File: src/rtl/rtr_route_queue.sv
// Per-input-port route queue: drives the routing logic on head flits and keeps
// a 2-deep queue of computed routes per VC, retiring the front route on tail departure.
module rtr_route_queue #(
  parameter int num_message_classes  = 2,
  parameter int num_resource_classes = 2,
  parameter int num_vcs_per_class    = 1,
  parameter int num_ports            = 5,
  parameter int dest_info_width      = 8,
  localparam int num_vcs = num_message_classes * num_resource_classes * num_vcs_per_class
) (
  input  logic                                     clk,
  input  logic                                     reset,
  input  logic                                     flit_valid_in,
  input  logic                                     flit_head_in,
  input  logic                                     flit_tail_in,
  input  logic [num_vcs-1:0]                       flit_sel_ivc_in,
  input  logic [dest_info_width-1:0]               flit_dest_info_in,
  output logic [dest_info_width-1:0]               rl_dest_info,
  output logic [num_message_classes-1:0]           rl_sel_mc,
  output logic [num_resource_classes-1:0]          rl_sel_irc,
  input  logic [num_ports-1:0]                     rl_route_op,
  input  logic [num_resource_classes-1:0]          rl_route_orc,
  input  logic [num_vcs-1:0]                       flit_dep_ivc,
  input  logic                                     flit_dep_tail,
  output logic [num_vcs-1:0]                       route_valid_ivc,
  output logic [num_vcs*num_ports-1:0]             route_ivc_op,
  output logic [num_vcs*num_resource_classes-1:0]  route_ivc_orc,
  output logic [num_vcs-1:0]                       error_ivc
);

  assign rl_dest_info = flit_dest_info_in;

  // VC index is mc-major, then rc, then vc within the class.
  always_comb begin
    rl_sel_mc  = '0;
    rl_sel_irc = '0;
    for (int v = 0; v < num_vcs; v++) begin
      if (flit_sel_ivc_in[v]) begin
        rl_sel_mc[v / (num_vcs_per_class * num_resource_classes)] = 1'b1;
        rl_sel_irc[(v / num_vcs_per_class) % num_resource_classes] = 1'b1;
      end
    end
  end

  for (genvar v = 0; v < num_vcs; v++) begin : g_vc
    logic                            arrive;
    logic                            dep;
    logic                            pop;
    logic                            push;
    logic                            err_head;
    logic                            err_body;
    logic                            err_dep;
    logic                            tail_close;
    logic [1:0]                      cnt_q;
    logic [1:0]                      cnt_mid;
    logic                            open_q;
    logic                            err_q;
    logic [num_ports-1:0]            op_q  [2];
    logic [num_resource_classes-1:0] orc_q [2];

    assign arrive     = flit_valid_in & flit_sel_ivc_in[v];
    assign dep        = flit_dep_ivc[v];
    assign pop        = dep & flit_dep_tail & (cnt_q != 2'd0);
    assign err_dep    = dep & (cnt_q == 2'd0);
    // A full queue still accepts a head when the front packet leaves this cycle.
    assign err_head   = arrive & flit_head_in & (open_q | ((cnt_q == 2'd2) & ~pop));
    assign push       = arrive & flit_head_in & ~err_head;
    assign err_body   = arrive & ~flit_head_in & ~open_q;
    assign tail_close = arrive & ~flit_head_in & flit_tail_in & open_q;
    assign cnt_mid    = cnt_q - {1'b0, pop};

    always_ff @(posedge clk or negedge reset) begin
      if (!reset) begin
        cnt_q    <= 2'd0;
        open_q   <= 1'b0;
        err_q    <= 1'b0;
        op_q[0]  <= '0;
        op_q[1]  <= '0;
        orc_q[0] <= '0;
        orc_q[1] <= '0;
      end else begin
        err_q <= err_head | err_body | err_dep;
        cnt_q <= cnt_mid + {1'b0, push};
        if (push)
          open_q <= ~flit_tail_in;
        else if (tail_close)
          open_q <= 1'b0;
        if (pop) begin
          op_q[0]  <= op_q[1];
          orc_q[0] <= orc_q[1];
          op_q[1]  <= '0;
          orc_q[1] <= '0;
        end
        // Push lands after the pop shift, so later assignments override it.
        if (push) begin
          if (cnt_mid == 2'd0) begin
            op_q[0]  <= rl_route_op;
            orc_q[0] <= rl_route_orc;
          end else begin
            op_q[1]  <= rl_route_op;
            orc_q[1] <= rl_route_orc;
          end
        end
      end
    end

    assign route_valid_ivc[v] = (cnt_q != 2'd0);
    assign route_ivc_op[v*num_ports +: num_ports] =
      (cnt_q != 2'd0) ? op_q[0] : '0;
    assign route_ivc_orc[v*num_resource_classes +: num_resource_classes] =
      (cnt_q != 2'd0) ? orc_q[0] : '0;
    assign error_ivc[v] = err_q;
  end

endmodule

File: config.mk
export PLATFORM = asap7
export DESIGN_NAME = rtr_route_queue
export DESIGN_NICKNAME = d
export VERILOG_FILES = /design/src/rtl/rtr_route_queue.sv
export SDC_FILE = /design/constraint.sdc
export NUM_CORES = 1
export LEC_CHECK = 0
export ABC_AREA = 1
export ABC_CLOCK_PERIOD_IN_PS = 180
export BUFFER_PORTS_ARGS = -buffer_cell BUFx2_ASAP7_75t_R
export CAP_MARGIN = 40
export CORE_UTILIZATION = 46
export CORNER = BC
export CTS_CLUSTER_DIAMETER = 50
export DETAILED_ROUTE_END_ITERATION = 8
export HOLD_SLACK_MARGIN = 2.0
export PLACE_DENSITY = 0.7
export SLEW_MARGIN = 25
export SYNTH_ARGS = -nofsm -noshare
export SYNTH_HDL_FRONTEND = slang
export SYNTH_SLANG_ARGS = --single-unit
File: constraint.sdc
# times in ps, capacitances in fF
create_clock -name clk -period 180 [get_ports clk]
set_input_delay 27 -clock clk [delete_from_list [all_inputs] [get_ports clk]]
set_output_delay 27 -clock clk [all_outputs]
set_load 0.5 [all_outputs]
==> metrics.md, run 1 <==
| Metric | Value |
|---|---|
| Status | `finished with violations` |
| Failing checks | `setup timing` |
| Clock sinks | `slightly above 70` |
| RSZ-0062 raised after global routing | `true` |
| Drt first pass iters | `3` |
| Vias in the first global route | `around 5000` |
| Ys flop type | `DFFASRHQNx1` |
| Final setup fails | `41` |
| Worst path arrival time | `approximately 160 ps` |
| Number of I/O port buffers | `60` |
| Cell Area, Synth | `around 74 sq um` |
| N_diodes | `0` |
| Critical-path top delay cell | `DFFASRHQNx1` |
| Die area | `between 200 and 250 sq um` |
| Core Box Area | `156.9 sq um` |
| Vias | `around 5200` |
| Share of layout cells above drive strength 1 | `41.24%` |
| Synth warnings | `1` |
| Skew-Pair Late Insertion Delay | `between 40 and 50 ps` |
| Largest area contributor in the netlist | `DFFASRHQNx1` |
| Mapped Cells | `between 500 and 600` |
| Hpwl dp | `roughly 1000 um` |
| Die extent in x | `between 10 and 15 um` |
| Largest family of logic cells by synthesized area | `simple AND/OR/NAND/NOR gates` |
| PD cells | `35940 nW/um^2` |
| Global-route wire length before repair | `about 2300 um` |
| Min-Delay Path Class | `primary input to flip-flop` |
| Final hold violation count | `0` |
| Adder-cell share of the synthesized area | `0%` |
| Simple-Gate Fraction of Synth Area | `between 30% and 40%` |
| Compound-Gate Fraction of Synth Area | `13.31%` |
| Final core occ | `a little over three fifths` |
| Pin count of the biggest net entering global routing | `24` |
| Post-synthesis cell type count | `21` |
| Most common cell in the synthesized netlist | `NAND2x1` |
| Worst Tran Pin Value | `~110 ps` |
| Area of the multi-input gates | `around 44 sq um` |
| Sequential fraction of the synthesis area | `36.92%` |
| Area contributors post-synth | `DFFASRHQNx1 (37%), NAND2x1 (13%), NOR2x1 (7.9%)` |
| P_sw | `between 1 and 1.5 mW` |
| TritonCTS clock tree | `built` |
| Crit end category | `output port` |
| Io pins | `77` |
| Syn_area_per_cell | `around 0.13 sq um` |
| Top cell by count, worst path | `BUFx3` |
| Max Cap Viol | `0` |
| Num rows | `46` |
| Total grt overflow | `0` |
| Nets | `slightly above 800` |
| CTS Buf Count | `9` |
| Internal power | `2.055 mW` |
| Die H | `between 10 and 15 um` |
| Drc violations | `0` |
| Setup crit start kind | `flip-flop` |
| Crit-path cells | `BUFx3 > NAND2x2 > BUFx6f > AND2x2 > BUFx3` |
| Yosys reg bits | `72` |
| Setup Skew | `around 3.1 ps` |
| Xor/xnor share of the synthesized area | `2.387%` |
| Total Routed Length | `1471 um` |
| Final GP Congestion | `around 0.57` |
| Routed Antenna Nets | `0` |
| Seq. cell area | `approximately 27 sq um` |
| Critical path buffers and inverters | `3` |
| Max-slew violation count | `0` |
| H-tree depth | `3` |
| Tcrit/Tclk final | `106.4%` |
| Max FO, Critical Path | `8` |
| Synth top area share | `between 30 and 40%` |
| Tot GR Track Use | `approximately 8.5%` |
| Synth cell count leaders | `NAND2x1 (108), INVx1 (96), DFFASRHQNx1 (72)` |
| Crit path kind | `flip-flop to output port` |
| Critical Path RT | `153 ps` |
| Worst relative slew slack | `about 65%` |
| Final WS setup | `-11.61 ps` |
| Delay of the slowest cell on the worst path | `46 ps` |
| Pre-CTS setup slack | `-8.419 ps` |
| Leakage | `between 60 and 70 nW` |
| Crit path time final | `around 190 ps` |
| Combinational group share of total power | `59.8%` |
| Family with the most delay on the worst path | `buffers and inverters` |
| Clock Power Share | `between 10% and 20%` |
| Peak VDD IR | `approximately 9 mV` |
| Vias per cell | `between 5 and 6` |
| Part of the power in registers | `26.9%` |
| Clock buffer depth | `2` |
| PnR Total Power | `around 3.5 mW` |
| Initial DRC Count | `85` |
| Initial Util | `around 47%` |
| Fillcell total | `848` |
| Asr flop ratio synth | `100.0%` |
| Area grow syn2layout | `33.17%` |
| CTS root buffer | `BUFx4` |
| Switching share of power | `approximately two fifths` |
| CTS clk-pin slew, worst paths | `18 ps` |
| WL/cell | `about 1.7 um` |
| Achievable Freq | `around 5.2 GHz` |
==> routing by layer <==
| metal | routed length [um] | GRT usage [%] | share of wire (%) | vias to the layer above |
|---|---|---|---|---|
| M1 | - | - | - | 2080 |
| M7 | 0 | 0 | 0 | - |
| M5 | 53 | 2.948 | 3.6 | 4 |
| M6 | 0 | 0.06017 | 0 | 0 |
| M2 | 524 | 18.35 | 36 | 2853 |
| M3 | 786 | 17.99 | 53 | 233 |
| M4 | 105 | 2.159 | 7.1 | 71 |
==> layout by cell type (no fill, tap or decap), drive strengths merged <==
| cell type | n |
|---|---|
| TIEHI | 72 |
| INV | 106 |
| AND2 | 56 |
| OAI21 | 36 |
| OA21 | 5 |
| NOR2 | 67 |
| XNOR2 | 6 |
| AO221 | 4 |
| XOR2 | 5 |
| AO21 | 4 |
| DFFASRHQN | 72 |
| BUF | 164 |
| NAND3 | 32 |
| AOI21 | 36 |
| AND3 | 12 |
| NAND2 | 116 |
==> worst paths after layout <==
kind / cells after the start / slack [ps] / start / endpoint
worst max register to register: 9 / -3 / g_vc[0].cnt_q[1] / g_vc[0].op_q[5]
max in group asynchronous: 4 / 105 / reset / g_vc[1].op_q[6]
min in group asynchronous: 3 / 13 / reset / g_vc[2].cnt_q[0]
worst max-delay path: 5 / -12 / g_vc[1].cnt_q[1] / route_ivc_op[7]
worst min-delay path: 3 / 5 / rl_route_orc[1] / g_vc[3].orc_q[1]
worst min register to register: 3 / 51 / g_vc[0].orc_q[2] / g_vc[0].orc_q[2]
==> what timing repair did <==
item	CTS	global route
gates cloned	4	3
setup endpoints to repair	34	85
pin swaps	10	57
hold endpoints to repair	26	1
gates resized for setup	40	54
hold buffers	5	1
setup buffers	14	18
==> cell families (layout without fill, tap and decap cells) <==
family | after synthesis | after routing
AO/OA/AOI/OAI | 85 | 85
other | 1 | 72
flip-flops | 72 | 72
XOR/XNOR | 11 | 11
buffers and inverters | 132 | 270
AND/OR/NAND/NOR | 277 | 283
==> power groups by stage <==
stage	combinational [mW]	sequential [mW]	clock, mW
3_5_place_dp	1.77	0.984	0
6_report	2.12	0.953	0.468
3_3_place_gp	1.75	0.982	0
4_1_cts	1.97	0.956	0.474
5_1_grt	2.22	0.963	0.491
2_1_floorplan	1.39	0.989	0
==> worst min-delay path, delay by kind of cell <==
family / cells / cell delay (ps)
buffers and inverters: 2 / 30
AOI/OAI and AO/OA: 1 / 9
==> metrics by stage <==
stage	TNS, ps	std cells	hold WS (ps)	instance area [sq um]
2_1_floorplan	-417.6	649	10.10	79.59
3_3_place_gp	-31.20	828	42.77	89.19
3_5_place_dp	-112.0	828	42.72	89.19
4_1_cts	-289.8	863	2.204	93.88
5_1_grt	-507.3	885	2.933	98.44
6_report	-188.5	885	4.571	98.44
==> cell type report <==
class                      count  area share, %
multi-input combinational    379          44.95
sequential                    72          27.73
timing repair buffer         152          14.63
inverter                     103          4.858
tie                           72          3.199
tap                           92          2.725
clock buffer                  12          1.644
clock inverter                 3         0.2666
==> sequential cells by signal, indices dropped and copies added, names as in the netlist <==
signal and count:
g_vc.err_q 4, g_vc.op_q 40, g_vc.orc_q 16, g_vc.open_q 4
g_vc.cnt_q 8
Power figures use the tool's default switching activity.
==> inputs of run 2 (changes only) <==
--- a/config.mk
+++ b/config.mk
@@ -9,13 +9,12 @@
 export ABC_CLOCK_PERIOD_IN_PS = 180
 export BUFFER_PORTS_ARGS = -buffer_cell BUFx2_ASAP7_75t_R
 export CAP_MARGIN = 40
-export CORE_UTILIZATION = 46
+export CORE_UTILIZATION = 40
 export CORNER = BC
 export CTS_CLUSTER_DIAMETER = 50
 export DETAILED_ROUTE_END_ITERATION = 8
 export HOLD_SLACK_MARGIN = 2.0
-export PLACE_DENSITY = 0.7
-export SLEW_MARGIN = 25
+export SLEW_MARGIN = 40
 export SYNTH_ARGS = -nofsm -noshare
 export SYNTH_HDL_FRONTEND = slang
 export SYNTH_SLANG_ARGS = --single-unit
==> run 2 against run 1 <==
  * Cell area rose by 1.4%
  * Routed wire length rose by 2.7%
  * The run still ends with setup timing unresolved
  * Clock power barely moved
  * Flip-flop and latch count did not move
  * Sequential power barely moved
  * Clock skew barely moved
  * Count of clock-buffer cells in the layout rose by 1
  * Combinational power rose by 3%
  * Die area rose by 13%
  * Non-clock buffer count rose by 8
  * Total power rose by 1.8%
==> metrics.md, run 2 (synthesis results as in run 1) <==
| Metric | Value |
|---|---|
| Status | `finished with violations` |
| Failing checks | `setup timing` |
| Setup crit start kind | `flip-flop` |
| Area grow syn2layout | `35.05%` |
| Achievable Freq | `slightly above 5 GHz` |
| TritonCTS clock tree | `built` |
| Worst relative slew slack | `around two thirds` |
| Drc violations | `0` |
| Leakage | `62.36 nW` |
| H-tree depth | `3` |
| Die extent in x | `~16 um` |
| Crit end category | `output port` |
| Worst Tran Pin Value | `between 100 and 150 ps` |
| Initial Util | `40.40%` |
| Vias per cell | `between 5 and 6` |
| Share of layout cells above drive strength 1 | `between 40 and 50%` |
| Placed Area | `between 80 and 90 sq um` |
| PnR Total Power | `about 3.6 mW` |
| Max Cap Viol | `0` |
| Core Box Area | `183.0 sq um` |
| RSZ-0062 raised after global routing | `true` |
| Max-slew violation count | `0` |
| Final WS setup | `-14.42 ps` |
| PD cells | `between 30000 and 40000 nW/um^2` |
| Critical Path RT | `approximately 150 ps` |
| Crit path kind | `flip-flop to output port` |
| Io pins | `77` |
| Total grt overflow | `0` |
| Total Routed Length | `1510 um` |
| Final core occ | `a little over half` |
| WL/cell | `roughly 1.7 um` |
| Global-route wire length before repair | `2390 um` |
| Final instance area | `about 100 sq um` |
| Leading registers by flop count | `g_vc.op_q x40, g_vc.orc_q x16, g_vc.cnt_q x8` |
| Drt first pass iters | `4` |
| Die area | `between 200 and 250 sq um` |
| Num rows | `50` |
| Clock buffer depth | `2` |
| Vias in the first global route | `between 4000 and 5000` |
| N_diodes | `0` |
| Routed Antenna Nets | `0` |
| Dpl cells | `around 840` |
| Final setup fails | `52` |
| Initial DRC Count | `74` |
| Skew-Pair Late Insertion Delay | `~48 ps` |
| Commonest non-fill, non-tap cells in the layout | `BUFx3 (93), INVx1 (87), NAND2x1 (79)` |
| Pre-CTS setup slack | `-8.723 ps` |
| Crit path time final | `roughly 190 ps` |
| Pin count of the biggest net entering global routing | `26` |
| Max FO, Critical Path | `8` |
| Number of I/O port buffers | `60` |
| Final GP Congestion | `approximately 0.56` |
| Tot GR Track Use | `between 7 and 8%` |
| Vias | `5262` |
| Worst path arrival time | `around 170 ps` |
| Post-Route Setup TNS | `-301.5 ps` |
| Largest register FFs | `40` |
| CTS root buffer | `BUFx4` |
| Clock sinks | `72` |
| Die H | `15.59 um` |
| Peak VDD IR | `roughly 7.9 mV` |
| Most flop-heavy register | `g_vc.op_q` |
| Setup Skew | `roughly 3.1 ps` |
| CTS Buf Count | `9` |
| Min-Delay Path Class | `primary input to flip-flop` |
| Hpwl dp | `about 1100 um` |
| Tcrit/Tclk final | `108.0%` |
| WHS | `5.096 ps` |
| CTS clk-pin slew, worst paths | `roughly 18 ps` |
| Nets | `a little over 800` |
| Leading cell type in the layout, fill and taps excluded | `BUFx3` |
| Fin cells | `900` |
| Final hold violation count | `0` |
[run 2: power breakdown]
group	internal, mW	leakage [nW]	switching [mW]	total [mW]
Combinational	1.01	53.1	1.17	2.18
Clock	0.242	1.57	0.228	0.470
Sequential	0.853	7.69	0.101	0.954
Total	2.11	62.4	1.50	3.60
[run 2: metal layers]
metal / up-vias / track usage [%] / part of all wire [%] / routed length (um)
M1: 2090 / - / - / -
M2: 2909 / 17.87 / 40 / 600
M3: 194 / 14.79 / 50 / 759
M4: 67 / 1.787 / 5.8 / 88
M5: 2 / 2.862 / 4.0 / 61
M6: 0 / 0.02592 / 0 / 0
M7: - / 0 / 0 / 0
[run 2: layout make-up]
type,count,area [sq um]
clock buffer,13,1.677
clock inverter,3,0.2624
fill,968,83.15
inverter,103,4.899
multi-input combinational,377,44.51
sequential,72,27.29
tap,100,2.916
tie,72,3.149
timing repair buffer,160,15.12
[run 2: repair_timing]
item | 4_1_cts | 5_1_grt
hold endpoints to repair | 18 | 0
hold buffers | 5 | 0
cloned | 2 | 6
pin swaps | 12 | 50
setup endpoints to repair | 32 | 88
setup buffers | 11 | 26
resized for setup | 43 | 68
[run 2: critical path, cell delays in order (launching register included)]
cell	delay (ps)
DFFASRHQNx1	47
BUFx3	19
NAND2x2	9
BUFx6f	16
AND2x2	15
BUFx3	11
[run 2: path summary, 6_finish.rpt]
check	startpoint	to	slack (ps)	depth (start not counted)
hold reg to reg	g_vc[3].open_q	g_vc[3].err_q	51	1
min in group asynchronous	reset	g_vc[1].open_q	8	3
setup reg to reg	g_vc[2].cnt_q[0]	g_vc[2].op_q[8]	-7	9
max in group asynchronous	reset	g_vc[1].op_q[5]	152	3
hold / removal	flit_dep_ivc[2]	g_vc[2].err_q	5	3
setup / recovery	g_vc[2].cnt_q[1]	route_ivc_op[11]	-14	5
==> inputs of run 3 (changes only) <==
--- a/config.mk
+++ b/config.mk
@@ -14,6 +14,7 @@
 export CTS_CLUSTER_DIAMETER = 50
 export DETAILED_ROUTE_END_ITERATION = 8
 export HOLD_SLACK_MARGIN = 2.0
+export MAX_ROUTING_LAYER = M5
 export SLEW_MARGIN = 40
 export SYNTH_ARGS = -nofsm -noshare
 export SYNTH_HDL_FRONTEND = slang
==> run 3 against run 2 <==
  * The flow still finishes with violations (setup timing)
  * Count of clock-buffer cells in the layout increased by 1
  * Largest power group unchanged
  * Routed wire length increased by 1.8%
  * Sequential share of layout area decreased by 0.36 points
==> metrics.md, run 3 (synthesis results as in run 1) <==
| Metric | Value |
|---|---|
| Peak VDD IR | `between 8 and 9 mV` |
| Leading registers by flop count | `g_vc.op_q x40, g_vc.orc_q x16, g_vc.cnt_q x8` |
| Total Routed Length | `approximately 1500 um` |
| Die extent in x | `approximately 16 um` |
| Combinational group share of total power | `between 60% and 70%` |
| Critical Path RT | `214 ps` |
| Family with the most delay on the worst path | `buffers and inverters` |
| Largest register FFs | `40` |
| Drt first pass iters | `3` |
| Tot GR Track Use | `roughly a tenth` |
| Skew-Pair Late Insertion Delay | `about 47 ps` |
| Final instance area | `between 100 and 150 sq um` |
| Final setup fails | `54` |
| Final GP Congestion | `approximately 0.60` |
| CTS root buffer | `BUFx4` |
| Routed length on M2 | `615 um` |
| Max-slew violation count | `0` |
| Leakage | `between 60 and 70 nW` |
| Final WS setup | `-12.74 ps` |
| WHS | `between 7 and 8 ps` |
| Most flop-heavy register | `g_vc.op_q` |
| PD cells | `35720 nW/um^2` |
| Nets | `828` |
| Post-Route Setup TNS | `-252.9 ps` |
| Pin count of the biggest net entering global routing | `26` |
| Critical path buffers and inverters | `4` |
| Die area | `between 200 and 250 sq um` |
| PnR Total Power | `approximately 3.6 mW` |
| Final hold violation count | `0` |
| Clock buffer depth | `2` |
| Area grow syn2layout | `36.86%` |
| Number of I/O port buffers | `60` |
| Vias | `around 5300` |
| Die H | `approximately 16 um` |
| Dpl cells | `about 840` |
| RSZ-0062 raised after global routing | `true` |
| CTS Buf Count | `9` |
| Placed Area | `89.45 sq um` |
| P_sw | `~1.5 mW` |
| Share of layout cells above drive strength 1 | `between 40 and 50%` |
| Crit path time final | `192.7 ps` |
| Vias in the first global route | `5015` |
| Total grt overflow | `0` |
| N_diodes | `0` |
| Fin cells | `about 900` |
| Delay of the slowest cell on the worst path | `~55 ps` |
| Leading cell type in the layout, fill and taps excluded | `BUFx3` |
| Crit path depth | `8` |
| Internal power | `2.115 mW` |
| Seq. cell area | `roughly 27 sq um` |
| Critical-path top delay cell | `DFFASRHQNx1` |
| Max Cap Viol | `0` |
| TritonCTS clock tree | `built` |
| Crit path kind | `flip-flop to flip-flop` |
| Worst relative slew slack | `approximately 66%` |
| Fillcell total | `985` |
| Hold path depth | `3` |
| Max FO, Critical Path | `7` |
| Min-Delay Path Class | `primary input to flip-flop` |
| Global-route wire length before repair | `2433 um` |
| Part of the power in registers | `26.5%` |
| Drc violations | `0` |
| Vias per cell | `just under 6` |
| Crit end category | `flip-flop` |
| Wire length on M4 | `~92 um` |
| Io pins | `a little under 80` |
| H-tree depth | `3` |
| Core Box Area | `between 150 and 200 sq um` |
| Switching share of power | `just over 40%` |
| Tcrit/Tclk final | `107.1%` |
| Clock sinks | `about 70` |
| Hpwl dp | `between 1000 and 1500 um` |
| CTS clk-pin slew, worst paths | `20 ps` |
| Crit-path cells | `BUFx3 > INVx3 > AOI21x1 > NAND3x2 > BUFx6f > BUFx6f > NAND3x2 > NAND2x1` |
| Num rows | `50` |
| Setup crit start kind | `flip-flop` |
| WL/cell | `1.702 um` |
| Failing checks | `setup timing` |
| Commonest non-fill, non-tap cells in the layout | `BUFx3 (87), INVx1 (86), NAND2x1 (73)` |
| Worst Tran Pin Value | `110.2 ps` |
| Worst path arrival time | `~230 ps` |
| Achievable Freq | `5.188 GHz` |
| Initial Util | `40.40%` |
| Initial DRC Count | `97` |
| Clock Power Share | `between 10% and 20%` |
| Setup Skew | `about 2.8 ps` |
| Worst r2r path cells | `8` |
| Routed Antenna Nets | `0` |
| M3 routed WL | `between 700 and 800 um` |
| Area of the multi-input gates | `about 45 sq um` |
| Status | `finished with violations` |
| Highest metal used | `M5` |
-- run 3: cell types whose count changed in the layout (fill, tap and decap cells not counted), sizes merged --
cell	change
BUF	+4
INV	-2
NAND2	+1
-- run 3: what timing repair did --
action / 4_1_cts / 5_1_grt
gates cloned: 4 / 5
setup buffers: 10 / 30
hold buffers: 3 / 2
endpoints found under the hold margin: 14 / 3
endpoints found under the setup margin: 33 / 86
pin swaps: 9 / 67
gates resized for setup: 36 / 81
-- run 3: path summary, 6_finish.rpt --
kind	startpoint	to	slack (ps)
worst min-delay path	rl_route_orc[1]	g_vc[3].orc_q[1]	7
max in group asynchronous	reset	g_vc[1].op_q[5]	152
worst min register to register	g_vc[3].orc_q[2]	g_vc[3].orc_q[2]	51
min in group asynchronous	reset	g_vc[1].orc_q[0]	8
worst max register to register	g_vc[0].cnt_q[0]	g_vc[0].op_q[7]	-13
worst max-delay path	g_vc[0].cnt_q[0]	g_vc[0].op_q[7]	-13
-- run 3: final cells by class --
type,instances,share of cell area [%]
Multi-Input combinational cell,378,44.66
Clock buffer,14,1.888
Inverter,103,4.813
Sequential cell,72,26.98
Timing Repair Buffer,163,15.59
Clock inverter,1,0.07206
Tie cell,72,3.113
Tap cell,100,2.882
-- run 3: per-stage QoR --
| stage | util [%] | setup slack [ps] |
|---|---|---|
| after floorplan | - | -16.19 |
| after global placement | 48.88 | -6.208 |
| after detailed placement | 48.88 | -9.236 |
| after CTS | 51.10 | -13.48 |
| after global routing | 55.29 | -18.53 |
| final | 55.29 | -12.74 |
-- run 3: power by group through the flow --
stage	sequential [mW]	combinational, mW	clock, mW
finish	0.957	2.17	0.491
global route	0.967	2.27	0.515
CTS	0.960	1.93	0.497
detailed placement	0.985	1.78	0
global placement	0.983	1.76	0
floorplan	0.989	1.39	0
-- run 3: layer usage --
metal  track usage (%)  vias up
M1                   -     2096
M7                   -        -
M2               17.81     2888
M5               2.745        0
M6                   -        0
M3               15.37      205
M4               1.707       70
-- run 3: tightest hold or removal path, delay by kind of cell --
kind,cells,cell delay (ps)
buf+inv,2,32
compound gates,1,9
